<file path="config.mk">
export PLATFORM = ihp-sg13g2
export DESIGN_NAME = demux_route_ctrl
export DESIGN_NICKNAME = d
export VERILOG_FILES = /design/src/rtl/demux_route_ctrl.sv
export SDC_FILE = /design/constraint.sdc
export NUM_CORES = 1
export LEC_CHECK = 0
export CAP_MARGIN = 20
export CORE_MARGIN = 17
export CORE_UTILIZATION = 50
export CTS_CLUSTER_SIZE = 8
export DETAILED_ROUTE_END_ITERATION = 8
export DONT_BUFFER_PORTS = 1
export PLACE_DENSITY = 0.68
export SLEW_MARGIN = 10
export SYNTH_ARGS = -nofsm -noshare
export SYNTH_HDL_FRONTEND = slang
export SYNTH_SLANG_ARGS = --single-unit
export TNS_END_PERCENT = 1
</file>
<file path="constraint.sdc">
create_clock -name clk -period 2.9 [get_ports clk]
set_input_delay 0.145 -clock clk [delete_from_list [all_inputs] [get_ports clk]]
set_output_delay 0.145 -clock clk [all_outputs]
set_load 0.01 [all_outputs]
</file>
<file path="src/rtl/demux_route_ctrl.sv">
// demux_route_ctrl: routes the first len0 words of a transfer to destination 0 and the next len1 to destination 1
// through a single registered output stage that drives the demux data input and selector.
module demux_route_ctrl #(
    parameter int DWIDTH    = 32,
    parameter int CNT_WIDTH = 10
) (
    input  logic                 clk,
    input  logic                 rst_n,
    input  logic                 start,
    input  logic [CNT_WIDTH-1:0] cfg_len0,
    input  logic [CNT_WIDTH-1:0] cfg_len1,
    input  logic [DWIDTH-1:0]    s_data,
    input  logic                 s_valid,
    output logic                 s_ready,
    output logic [DWIDTH-1:0]    d_out,
    output logic                 sel_out,
    output logic                 d_valid0,
    output logic                 d_valid1,
    input  logic                 d_ready0,
    input  logic                 d_ready1,
    output logic                 busy,
    output logic                 done
);
    typedef enum logic [1:0] {IDLE, ROUTE0, ROUTE1, DRAIN} state_t;
    localparam logic [CNT_WIDTH-1:0] ONE = 1;

    state_t               state_q, state_d;
    logic [CNT_WIDTH-1:0] cnt_q, cnt_d, len0_q, len0_d, len1_q, len1_d;
    logic [DWIDTH-1:0]    d_q, d_d;
    logic                 sel_q, sel_d, ov_q, ov_d, arm_q, arm_d;
    logic                 out_ready, acc, last;

    assign out_ready = sel_q ? d_ready1 : d_ready0;
    assign s_ready   = (state_q == ROUTE0 || state_q == ROUTE1) && (!ov_q || out_ready);
    assign acc       = s_valid && s_ready;
    assign last      = cnt_q == ((state_q == ROUTE0 ? len0_q : len1_q) - ONE);
    assign d_out     = d_q;
    assign sel_out   = sel_q;
    assign d_valid0  = ov_q && !sel_q;
    assign d_valid1  = ov_q && sel_q;
    assign busy      = state_q != IDLE;

    always_comb begin
        state_d = state_q;
        cnt_d   = cnt_q;
        len0_d  = len0_q;
        len1_d  = len1_q;
        d_d     = d_q;
        sel_d   = sel_q;
        ov_d    = ov_q && !out_ready;
        arm_d   = 1'b0;
        done    = 1'b0;
        if (acc) begin
            d_d   = s_data;
            sel_d = state_q == ROUTE1;
            ov_d  = 1'b1;
            cnt_d = last ? '0 : cnt_q + ONE;
        end
        case (state_q)
            IDLE: if (start) begin
                len0_d  = cfg_len0;
                len1_d  = cfg_len1;
                cnt_d   = '0;
                state_d = cfg_len0 != '0 ? ROUTE0 : cfg_len1 != '0 ? ROUTE1 : DRAIN;
            end
            ROUTE0: if (acc && last) state_d = len1_q != '0 ? ROUTE1 : DRAIN;
            ROUTE1: if (acc && last) state_d = DRAIN;
            DRAIN: begin
                // arm_q keeps DRAIN at least one full cycle, so done trails the last handshake by one cycle
                arm_d = 1'b1;
                if (arm_q && !ov_q) begin
                    done    = 1'b1;
                    arm_d   = 1'b0;
                    state_d = IDLE;
                end
            end
            default: state_d = IDLE;
        endcase
    end

    always_ff @(posedge clk or negedge rst_n) begin
        if (!rst_n) begin
            state_q <= IDLE;
            cnt_q   <= '0;
            len0_q  <= '0;
            len1_q  <= '0;
            d_q     <= '0;
            sel_q   <= 1'b0;
            ov_q    <= 1'b0;
            arm_q   <= 1'b0;
        end else begin
            state_q <= state_d;
            cnt_q   <= cnt_d;
            len0_q  <= len0_d;
            len1_q  <= len1_d;
            d_q     <= d_d;
            sel_q   <= sel_d;
            ov_q    <= ov_d;
            arm_q   <= arm_d;
        end
    end
endmodule

</file>
======== Word-level counts from Yosys, hierarchy flattened ========
Index checks and enable logic that the tools add are counted.
word-level totals
  bits in registers ....................... 67
  bits of input ports ..................... 58
  output and inout port bits .............. 38
  logic and storage cells ................. 56
operators by class
  add/sub/neg operators ................... 2
  equal/unequal tests ..................... 8
  mux-type cells .......................... 19
  reduce and logical (&&, ||, !) cells .... 19
operators by type and width
  cell                                                                     count
  10-bit 2-to-1 mux                                                        5
  10-bit nonzero test                                                      3
  10-bit by 1-bit adder with 10-bit output, second input constant          1
  10-bit == test                                                           1
  2-bit 2-to-1 mux                                                         5
  10-bit by 1-bit subtractor with 10-bit output, second input constant     1
  1-bit 2-to-1 mux                                                         8
  2-bit case mux with 4 select lines                                       1
  1-bit logical AND                                                        7
  2-bit == test, second input constant                                     2
  2-bit by 1-bit inequality test with 1-bit output, second input constant  2
  2-bit inequality test, second input constant                             2
  4-bit AND reduction                                                      1
  1-bit zero test                                                          3
  2-bit by 1-bit == test with 1-bit output, second input constant          1
  2-bit zero test                                                          1
  1-bit logical OR                                                         2
  2-bit AND reduction                                                      1
  2-bit nonzero test                                                       1

======== Logic depth before layout (Yosys ltp) ========
Gate-level depths: netlist of run 1.
  depth in word-level cells ............... 8
  mapped depth ............................ 9

======== Least setup slack after synthesis of run 1 ========
OpenSTA, ideal clock, no wires.
  path type ............................... flip-flop to flip-flop
  from .................................... reg state_q[0]
  to ...................................... reg state_q[0]
  arrival time ............................ 1.466 ns
  path slack .............................. 1.307 ns
  cell stages (with the launch flop) ...... 10
  buffers on the path ..................... 1
  path through ............................ dfrbpq_1 nor2b_2 buf_8 mux2_2 nor4_1 xnor2_1 nand4_1 or4_2 or3_1 o21ai_1
between the ends
  cells in the longest elaborated chain, start to end .. 7
  elaborated cells on any way between the ends .. 17
  those cells by class .................... add/sub: 1; eq/ne: 8; mux: 2; reduce/logical: 6
RTL lines
  element                                                                                    RTL line    RTL
  start: declaration                                                                         27          state_t state_q, state_d;
  start signal: assignment                                                                   92          state_q <= state_d;
  2-bit by 1-bit == test with 1-bit output / 2-bit == test (equally long branches)           34, 36, 59
  10-bit 2-to-1 mux / 1-bit logical OR (equally long branches)                               36, 34
  10-bit by 1-bit subtractor with 10-bit output / 1-bit logical AND (equally long branches)  36, 34
  10-bit == test / 1-bit logical AND (equally long branches)                                 36, 35
  1-bit logical AND                                                                          66, 67
  2-bit by 1-bit inequality test with 1-bit output (no source line)                          -
  4-bit AND reduction (no source line)                                                       -
Parallel ways exist; a longest one is shown, timed or not.
A chain may end at the register's enable or synchronous reset.

======== Worst setup path after layout of run 1 ========
  from .................................... reg state_q[0]
  to ...................................... reg cnt_q[3]
between the ends
  cells in the longest elaborated chain, start to end .. 8
  elaborated cells on any way between the ends .. 13
  those cells by class .................... add/sub: 1; eq/ne: 3; mux: 5; reduce/logical: 4
RTL lines
  element                                        RTL line  RTL
  2-bit by 1-bit == test with 1-bit output       34, 36
  10-bit 2-to-1 mux                              36        assign last = cnt_q == ((state_q == ROUTE0 ? len0_q : len1_q) - ONE);
  10-bit by 1-bit subtractor with 10-bit output  36
  10-bit == test                                 36
  10-bit 2-to-1 mux                              57        cnt_d = last ? '0 : cnt_q + ONE;
  10-bit 2-to-1 mux                              53        if (acc) begin
  10-bit 2-to-1 mux                              60        IDLE: if (start) begin
  10-bit 2-to-1 mux *                            59        case (state_q)
  via cnt_d[3]                                   28        logic [CNT_WIDTH-1:0] cnt_q, cnt_d, len0_q, len0_d, len1_q, len1_d;
  end signal: assignment                         93        cnt_q <= cnt_d;
  end: declaration                               28
Mark *: on every way through the listed nets, which the timed path passes. The rest lies on a longest branch.

==> impl_metrics.csv, run 1 <==
group,metric,value,unit
job,max_cap_violations,0,
placed_design,placement.io_buffers,0,
clocking,htree_num_levels,4,
die,top_level_ports,96,
clocking,cts_root_buffer,"sg13g2_buf_4",
run_status,failing_checks,"fanout limit",
worst_hold_path,type_of_the_most_critical_hold_path,"in2reg",
placed_design,globalplace.congestion,0.501,
power_and_ir_drop,post-layout-total-power,3.81,mW
global_routing,globalRouteTotalUtil,7.51,%
die,initial_utilization,51.7,%
yosys,synth_flop_cell,"sg13g2_dfrbpq_1",
timing,setup_tns,0,ns
run_status,outcome,"complete, but fails checks",
clocking,numClockSinks,67,
setup_path,cp_data_arrival_time,2.32,ns
timing,timing_hold_violations_final,0,
layout,final_core_util,64.0,%
setup_path,path_delay_family,"simple AND/OR/NAND/NOR gates",
yosys,synth_top_cells_by_area,"sg13g2_dfrbpq_1 (56%), sg13g2_mux2_1 (17%), sg13g2_mux2_2 (4.1%)",
clocking,setup_buffers_after_cts,0,
power_and_ir_drop,lkg_pwr,319,nW
clocking,cts-hold-fix-buffers,54,
yosys,synth_top_cell_area_share,55.6,%
die,die_width,143,um
die,tapcell.inserted,0,
timing,fanout_violations,1,
timing,post-route-period-util,72.9,%
drt,detail_route.drc_violations,0,
yosys,mappedNetlistNets,333,
clocking,clock_insertion_delay_at_the_later_pin_of_the_skew_report,0.33,ns
power_and_ir_drop,p_per_area,520,nW/um^2
timing,final.hold.worst_slack,0.0208,ns
timing,finalWorstSetupSlack,0.785,ns
die,dieArea,20400,sq um
timing,slew_headroom,83.4,%
setup_path,path_common_cell,"sg13g2_buf_1",
drt,drtIter0Drc,125,
clocking,ctsResizeCount,0,
setup_path,path_buf_inv,2,
drt,drt_first_pass_iters,6,
yosys,ys_seq_elements,67,
layout,area.growth.synth_to_final,24.0,%
global_routing,grt-ovfl-total,0,
timing,timing.fmax,473,MHz
layout,drive_above_1_share,8.89,%
placed_design,place_worst_setup_slack,0.783,ns
setup_path,timing_worst_setup_path_type,"reg2reg",
yosys,warnings_synthesis,1,
drt,detail_route.vias_per_cell,6.09,
global_routing,grt_start_max_net_pins,68,
timing,report.final.slew_viol_count,0,
setup_path,cp-end-kind,"register",
drt,routed-via-count,2259,
yosys,post_synth_instance_area,5900,sq um
yosys,post_synth.cell_area_avg,21.5,sq um
timing,measured_slew_at_the_worst_slew_check_pin,0.415,ns
setup_path,crit_path_max_incr_delay,0.28,ns
setup_path,worst_setup_path_start_kind,"register",
timing,fin_crit,2.11,ns
die,fp-row-count,28,
yosys,yosysTopAreaCell,"sg13g2_dfrbpq_1",
layout,diodes,0,
setup_path,crit_required,3.11,ns
die,die_height,143,um
placed_design,place.detailed.hpwl,7.46,mm
drt,routed_wirelength,11.0,mm
yosys,count_leader_synth,"sg13g2_dfrbpq_1",
yosys,sequential_area_share_after_synthesis,55.6,%
setup_path,cp_cell_sequence,"nor2b_2, buf_1, mux2_2, nor3_2, and4_1, nor4_1, or4_2, nand2_2, buf_1, nor2_1",
layout,finalNetCount,418,
setup_path,maximum_fanout_encountered_on_the_critical_timing_path,8,
timing,finalSetupViolations,0,
timing,grt_setup_unrepaired,"no",
drt,post_drt_wl_per_cell,29.5,um
clocking,max-clock-path-buffers,2,
setup_path,timing.critical_path.slowest_stage_cell,"sg13g2_or4_2",
drt,ant_nets,0,
yosys,syn_inst,275,
global_routing,grt_pass1_vias,2470,
die,core_area,11400,sq um
yosys,netlist_top_cells_count,"sg13g2_dfrbpq_1 (67), sg13g2_mux2_1 (56), sg13g2_nor2_1 (24)",
clocking,clk_pin_slew_worst_paths,0.03,ns
global_routing,grt_first_pass_wirelength,16.5,mm
power_and_ir_drop,power.ir.vdd_worst,6.85,mV
global_routing,antenna_violations_before_repair,0,
clocking,cts-buffers-inserted,17,
timing,fin_skew,0.00745,ns
yosys,synth.lib_cells_used.distinct,28,
clocking,tritoncts,"built",
worst register-to-register path, stage delays in order (launching register included):
cell and delay (ns):
sg13g2_dfrbpq_1 0.23, sg13g2_nor2b_2 0.22, sg13g2_buf_1 0.24, sg13g2_mux2_2 0.26
sg13g2_nor3_2 0.22, sg13g2_and4_1 0.19, sg13g2_nor4_1 0.05, sg13g2_or4_2 0.28
sg13g2_nand2_2 0.06, sg13g2_buf_1 0.16, sg13g2_nor2_1 0.06
state kept, by name (all words and copies together) (netlist names):
name and count:
arm_q 1, state_q 2, sel_out 1, len1_q 10
len0_q 10, ov_q 1, cnt_q 10, d_out 32
area by class of cell:
class	instances	area, sq um
fill	515	4110
sequential	67	3280
multi-input combinational	188	2480
timing repair buffer	74	1030
clock buffer	17	392
clock inverter	13	70.8
inverter	12	65.3
layout by cell type, fill, tap and decap left out, types with 3 or more instances in the layout:
master / count
sg13g2_dfrbpq_1: 67
sg13g2_buf_1: 20
sg13g2_and4_1: 5
sg13g2_or2_1: 8
sg13g2_nand3_1: 6
sg13g2_mux2_1: 56
sg13g2_nand2_1: 11
sg13g2_o21ai_1: 3
sg13g2_inv_1: 25
sg13g2_buf_8: 16
sg13g2_xnor2_1: 9
sg13g2_nand2b_1: 10
sg13g2_and2_1: 4
sg13g2_dlygate4sd3_1: 54
sg13g2_mux2_2: 12
sg13g2_a21oi_1: 5
sg13g2_nor2_1: 24
sg13g2_nor3_1: 3
sg13g2_a221oi_1: 4
sg13g2_nor4_1: 10
sg13g2_xor2_1: 10
routing by layer:
| layer | track usage, % | wire (um) |
|---|---|---|
| Metal4 | 0 | 141 |
| Metal2 | 18.1 | 5720 |
| Metal3 | 12.5 | 5080 |
| Metal5 | 0 | 20 |
cells by family after synthesis:
group / Yosys count / synth area share [%]
and+or+nand+nor: 87 / 13.5
muxes: 68 / 21.3
DFF: 67 / 55.6
buffers and inverters: 20 / 2.37
xor gates and xnor gates: 19 / 4.67
AOI/OAI and AO/OA: 14 / 2.61
worst paths after layout:
path	start	endpoint	slack, ns	cells after the start
max in group asynchronous	rst_n	d_out[25]$_DFFE_PN0P_	1.90	4
max reg2reg	state_q[0]$_DFFE_PN0P_	cnt_q[3]$_DFF_PN0_	0.79	10
max	state_q[0]$_DFFE_PN0P_	cnt_q[3]$_DFF_PN0_	0.79	10
min reg2reg	arm_q$_DFF_PN0_	arm_q$_DFF_PN0_	0.28	1
min	cfg_len0[5]	state_q[1]$_DFFE_PN0P_	0.02	3
min in group asynchronous	rst_n	len0_q[7]$_DFFE_PN0P_	0.70	3
through the flow:
step                area (sq um)  cells
CTS                         7250    361
global placement            5900    277
detailed placement          5900    277
global route                7320    371
finish                      7320    371
floorplan                   5900    275
where the power goes:
group / switching (mW) / internal (mW) / total [mW]
logic: 0.404 / 0.631 / 1.04
registers: 0.253 / 1.83 / 2.08
clock network: 0.262 / 0.429 / 0.690
(Power assumes the default switching activity.)
==> run 2: changes to the inputs <==
Settings changed: PLACE_DENSITY 0.68 to 0.71.
Clock period 2.9 ns to 1.9 ns, I/O delays scaled along.
==> impl_metrics.csv, run 2 (synthesis gave the netlist of run 1 again) <==
group,metric,value,unit
drt,wl_metal4,199,um
power_and_ir_drop,lkg_pwr,312,nW
worst_hold_path,type_of_the_most_critical_hold_path,"in2reg",
setup_path,cp_cell_sequence,"nor2b_2, buf_2, mux2_2, nor2_1, a221oi_1, nor4_1, or4_2, nand2_2, buf_4, nor2_1",
setup_path,worst_setup_path_start_kind,"register",
clocking,cts-buffers-inserted,17,
drt,wl_metal2,5.93,mm
setup_path,crit_required,2.11,ns
power_and_ir_drop,power.ir.vdd_worst,7.67,mV
timing,timing.fmax,564,MHz
global_routing,antenna_violations_before_repair,0,
drt,detail_route.vias_per_cell,6.16,
clocking,htree_num_levels,4,
die,dieArea,20400,sq um
die,fp-row-count,28,
drt,dr_wl_metal3,5.20,mm
timing,measured_slew_at_the_worst_slew_check_pin,0.373,ns
layout,diodes,0,
timing,slew_headroom,85.1,%
worst_hold_path,min_from,"d_ready1",
layout,most_used_cells_in_the_layout_excluding_fill_and_tap_cells,"sg13g2_dfrbpq_1 (67), sg13g2_mux2_1 (56), sg13g2_dlygate4sd3_1 (54)",
worst_hold_path,holdPathEnd,"ov_q$_DFF_PN0_",
setup_path,timing.reg2reg.setup_slack,0.13,ns
setup_path,number_of_cells_traversed_by_the_worst_register_to_register_path,10,
timing,fin_crit,1.77,ns
die,top_level_ports,96,
global_routing,grt-ovfl-total,0,
setup_path,path_buf_inv,2,
clocking,cts_root_buffer,"sg13g2_buf_4",
placed_design,globalplace.congestion,0.504,
global_routing,grt_start_max_net_pins,68,
global_routing,globalRouteTotalUtil,7.75,%
placed_design,dpl_cell_area,5960,sq um
die,initial_utilization,51.7,%
layout,finalInstanceArea,7400,sq um
setup_path,crit_path_max_incr_delay,0.20,ns
setup_path,r2r-start,"state_q[0]$_DFFE_PN0P_",
clocking,max-clock-path-buffers,2,
die,core_area,11400,sq um
power_and_ir_drop,p_per_area,794,nW/um^2
timing,finalSetupViolations,0,
timing,report.final.slew_viol_count,0,
setup_path,path_common_cell,"sg13g2_nor2_1",
drt,detail_route.drc_violations,0,
die,die_height,143,um
timing,final.hold.worst_slack,0.0587,ns
drt,drtIter0Drc,125,
layout,final.fill_count,526,
die,tapcell.inserted,0,
setup_path,timing.critical_path.slowest_stage_cell,"sg13g2_mux2_2",
global_routing,grt_first_pass_wirelength,17.2,mm
global_routing,grt_pass1_vias,2549,
timing,timing_hold_violations_final,0,
drt,routed_wirelength,11.3,mm
setup_path,cp_data_arrival_time,1.98,ns
drt,post_drt_wl_per_cell,29.7,um
setup_path,cp-end-kind,"register",
setup_path,timing_worst_setup_path_type,"reg2reg",
worst_hold_path,hold_path_depth,3,
layout,area.growth.synth_to_final,25.4,%
drt,ant_nets,0,
placed_design,placement.io_buffers,0,
die,die_width,143,um
clocking,clk_pin_slew_worst_paths,0.03,ns
setup_path,r2r_end,"cnt_q[4]$_DFF_PN0_",
clocking,numClockSinks,67,
timing,fin_skew,0.00343,ns
timing,fanout_violations,1,
drt,routed-via-count,2348,
setup_path,path_delay_family,"simple AND/OR/NAND/NOR gates",
layout,layout.cells.most_common,"sg13g2_dfrbpq_1",
layout,finalNetCount,428,
clocking,tritoncts,"built",
layout,largest_reg_flops,32,
timing,setup_tns,0,ns
placed_design,place.detailed.hpwl,7.25,mm
timing,grt_setup_unrepaired,"no",
job,max_cap_violations,0,
run_status,outcome,"complete, but fails checks",
clocking,clock_insertion_delay_at_the_later_pin_of_the_skew_report,0.33,ns
timing,post-route-period-util,93.3,%
setup_path,setup.worst_path.start,"state_q[0]$_DFFE_PN0P_",
setup_path,maximum_fanout_encountered_on_the_critical_timing_path,6,
run_status,failing_checks,"fanout limit",
layout,drive_above_1_share,9.19,%
drt,drt_first_pass_iters,4,
run 2: cell count changes in the layout (fill, tap and decap cells not counted):
cell,previous run,this run
sg13g2_buf_2,0,1
sg13g2_buf_1,20,28
sg13g2_buf_4,1,2
run 2: through the flow:
| step | cells | setup WS [ns] | power [mW] | util, % |
|---|---|---|---|---|
| after global routing | 381 | 0.00944 | 6.19 | 64.7 |
| after floorplan | 275 | 0.307 | 4.40 | - |
| after CTS | 368 | 0.0385 | 5.89 | 63.9 |
| after detailed placement | 284 | 0.0951 | 4.71 | 52.1 |
| after global placement | 284 | 0.163 | 4.68 | 52.1 |
| final | 381 | 0.127 | 5.88 | 64.7 |
run 2: power by group:
part	switching, mW	internal [mW]	total (mW)
Clock	0.412	0.654	1.07
Combinational	0.646	0.992	1.64
Sequential	0.377	2.79	3.17
run 2: worst max path at each step:
stage,to,slack [ns],cells past startpoint
final,cnt_q[4]$_DFF_PN0_,0.13,10
after global routing,cnt_q[4]$_DFF_PN0_,0.009,10
after CTS,d_out[6]$_DFFE_PN0P_,0.04,1
after detailed placement,cnt_q[1]$_DFF_PN0_,0.1,10
after global placement,d_out[31]$_DFFE_PN0P_,0.16,7
after floorplan,state_q[0]$_DFFE_PN0P_,0.31,9
run 2: routing by layer:
| metal | share of wire, % | GRT usage (%) |
|---|---|---|
| Metal5 | 0 | 0 |
| Metal4 | 1.8 | 0 |
| Metal3 | 46 | 12.5 |
| Metal2 | 52 | 19.2 |
run 2: worst min-delay path, cell delays in order:
cell and delay (ns):
sg13g2_mux2_1 0.08, sg13g2_inv_1 0.06, sg13g2_a21o_1 0.12
run 2: cell type report:
cell class	count	area [sq um]	area share (%)
clock inverters	13	70.8	0.956
multi-input cells	188	2480	33.5
clock buffers	17	392	5.30
flip-flops and latches	67	3280	44.3
inverters	12	65.3	0.883
repair buffers	84	1110	15.0
run 2: timing repair:
item,in CTS,in global routing
gates resized for setup,0,1
endpoints found under the hold margin,120,0
hold buffers,54,0
endpoints found under the setup margin,0,6
setup buffers,0,1
==> run 3: changes to the inputs <==
Settings changed: REMOVE_ABC_BUFFERS set to 1.
==> impl_metrics.csv, run 3 (synthesis gave the netlist of run 1 again) <==
group,metric,value,unit
timing,fanout_violations,1,
setup_path,crit_required,2.09,ns
global_routing,grt_first_pass_wirelength,16.7,mm
die,die_height,143,um
clocking,max-clock-path-buffers,2,
setup_path,number_of_cells_traversed_by_the_worst_register_to_register_path,10,
drt,drt_first_pass_iters,4,
worst_hold_path,type_of_the_most_critical_hold_path,"in2reg",
layout,finalNetCount,429,
timing,setup_tns,0,ns
setup_path,timing.critical_path.slowest_stage_cell,"sg13g2_or4_2",
layout,drive_above_1_share,9.42,%
drt,detail_route.vias_per_cell,6.03,
die,initial_utilization,51.7,%
layout,final.fill_count,480,
drt,ant_nets,0,
timing,timing.fmax,556,MHz
setup_path,maximum_fanout_encountered_on_the_critical_timing_path,6,
clocking,tritoncts,"built",
setup_path,cp-end-kind,"register",
placed_design,place_worst_setup_slack,0.110,ns
global_routing,grt-ovfl-total,0,
placed_design,place.detailed.hpwl,7.18,mm
clocking,htree_num_levels,4,
timing,measured_slew_at_the_worst_slew_check_pin,0.384,ns
setup_path,cp_data_arrival_time,1.99,ns
clocking,clock_insertion_delay_at_the_later_pin_of_the_skew_report,0.33,ns
die,die_width,143,um
timing,slew_headroom,84.7,%
global_routing,antenna_violations_before_repair,0,
die,tapcell.inserted,0,
power_and_ir_drop,post-layout-total-power,5.90,mW
drt,routed-via-count,2303,
setup_path,r2r_end,"state_q[0]$_DFFE_PN0P_",
run_status,failing_checks,"fanout limit",
clocking,clk_pin_slew_worst_paths,0.04,ns
global_routing,grt_pass1_vias,2400,
timing,timing_hold_violations_final,0,
die,dieArea,20400,sq um
power_and_ir_drop,p_per_area,796,nW/um^2
layout,most_used_cells_in_the_layout_excluding_fill_and_tap_cells,"sg13g2_dfrbpq_1 (67), sg13g2_mux2_1 (56), sg13g2_dlygate4sd3_1 (54)",
layout,diodes,0,
setup_path,path_common_cell,"sg13g2_buf_1",
setup_path,worst_setup_path_start_kind,"register",
layout,largest_reg_flops,32,
setup_path,path_delay_family,"simple AND/OR/NAND/NOR gates",
layout,layout.cells.most_common,"sg13g2_dfrbpq_1",
worst_hold_path,holdPathEnd,"cnt_q[2]$_DFF_PN0_",
drt,post_drt_wl_per_cell,29.8,um
die,fp-row-count,28,
timing,post-route-period-util,94.6,%
run_status,outcome,"complete, but fails checks",
setup_path,r2r-start,"state_q[0]$_DFFE_PN0P_",
die,top_level_ports,96,
timing,finalWorstSetupSlack,0.102,ns
layout,area.growth.synth_to_final,25.5,%
drt,routed_wirelength,11.4,mm
timing,fin_crit,1.80,ns
global_routing,grt_start_max_net_pins,68,
power_and_ir_drop,power.ir.vdd_worst,9.54,mV
setup_path,cp_cell_sequence,"nor2b_2, buf_1, mux2_2, nor3_2, buf_1, and4_1, nor4_1, or4_2, or3_1, o21ai_1",
worst_hold_path,hold_path_depth,3,
layout,multiInputGateArea,2480,sq um
timing,fin_skew,0.00844,ns
die,core_area,11400,sq um
clocking,cts_root_buffer,"sg13g2_buf_4",
power_and_ir_drop,lkg_pwr,322,nW
drt,drtIter0Drc,130,
setup_path,path_buf_inv,2,
timing,report.final.slew_viol_count,0,
layout,seqCellArea,3280,sq um
setup_path,crit_path_max_incr_delay,0.29,ns
clocking,numClockSinks,67,
worst_hold_path,min_from,"start",
placed_design,placement.io_buffers,0,
drt,detail_route.drc_violations,0,
clocking,cts-buffers-inserted,17,
setup_path,timing_worst_setup_path_type,"reg2reg",
timing,finalSetupViolations,0,
global_routing,globalRouteTotalUtil,7.49,%
setup_path,timing.reg2reg.setup_slack,0.10,ns
job,max_cap_violations,0,
placed_design,globalplace.congestion,0.538,
run 3: cell types whose count changed in the layout (fill, tap and decap cells not counted), sizes merged:
cell,previous run,this run
buf,47,48
run 3: area by class of cell:
| class | count | share of cell area, % |
|---|---|---|
| clock buffers | 17 | 5.29 |
| clock inverters | 13 | 0.955 |
| inverters | 12 | 0.881 |
| multi-input cells | 188 | 33.5 |
| flip-flops and latches | 67 | 44.3 |
| repair buffers | 85 | 15.1 |
run 3: worst max path at each step:
stage / from / slack [ns] / cells after the start / end
after floorplan: sel_out$_DFFE_PN0P_ / -1.38 / 8 / cnt_q[9]$_DFF_PN0_
after global placement: state_q[0]$_DFFE_PN0P_ / 0.17 / 10 / cnt_q[9]$_DFF_PN0_
after detailed placement: state_q[1]$_DFFE_PN0P_ / 0.11 / 10 / cnt_q[6]$_DFF_PN0_
after CTS: rst_n / 0.05 / 1 / d_out[10]$_DFFE_PN0P_
after global routing: state_q[0]$_DFFE_PN0P_ / -0.008 / 11 / cnt_q[8]$_DFF_PN0_
final: state_q[0]$_DFFE_PN0P_ / 0.10 / 10 / state_q[0]$_DFFE_PN0P_
run 3: tightest hold or removal path: cells and delay by family:
family           cells  cell delay [ns]
and+or+nand+nor      3             0.21
run 3: where the power goes:
part           total, mW  internal, mW  switching (mW)
Sequential          3.17          2.79           0.378
Combinational       1.66         0.999           0.661
Clock               1.07         0.654           0.414
run 3: routing by layer:
metal / up-vias / global-route usage (%) / routed length (um)
Metal1: 1216 / - / -
Metal2: 1059 / 18.0 / 5790
Metal3: 28 / 12.6 / 5460
Metal4: 0 / 0 / 126
Metal5: - / 0 / 0
run 3: timing repair:
| item | in CTS | in global routing |
|---|---|---|
| gates resized for setup | 0 | 1 |
| hold buffers | 54 | 0 |
| setup buffers | 0 | 6 |
| setup endpoints to repair | 0 | 8 |
| endpoints found under the hold margin | 120 | 0 |
run 3: metrics by stage:
| step | util [%] | cell area [sq um] | std cells | hold WS [ns] |
|---|---|---|---|---|
| 3_3_place_gp | 52.0 | 5940 | 281 | 0.225 |
| 4_1_cts | 63.7 | 7280 | 365 | 0.00315 |
| 5_1_grt | 64.8 | 7410 | 382 | 0.0159 |
| 2_1_floorplan | - | 5830 | 267 | 0.192 |
| 3_5_place_dp | 52.0 | 5940 | 281 | 0.225 |
| 6_report | 64.8 | 7410 | 382 | 0.00326 |
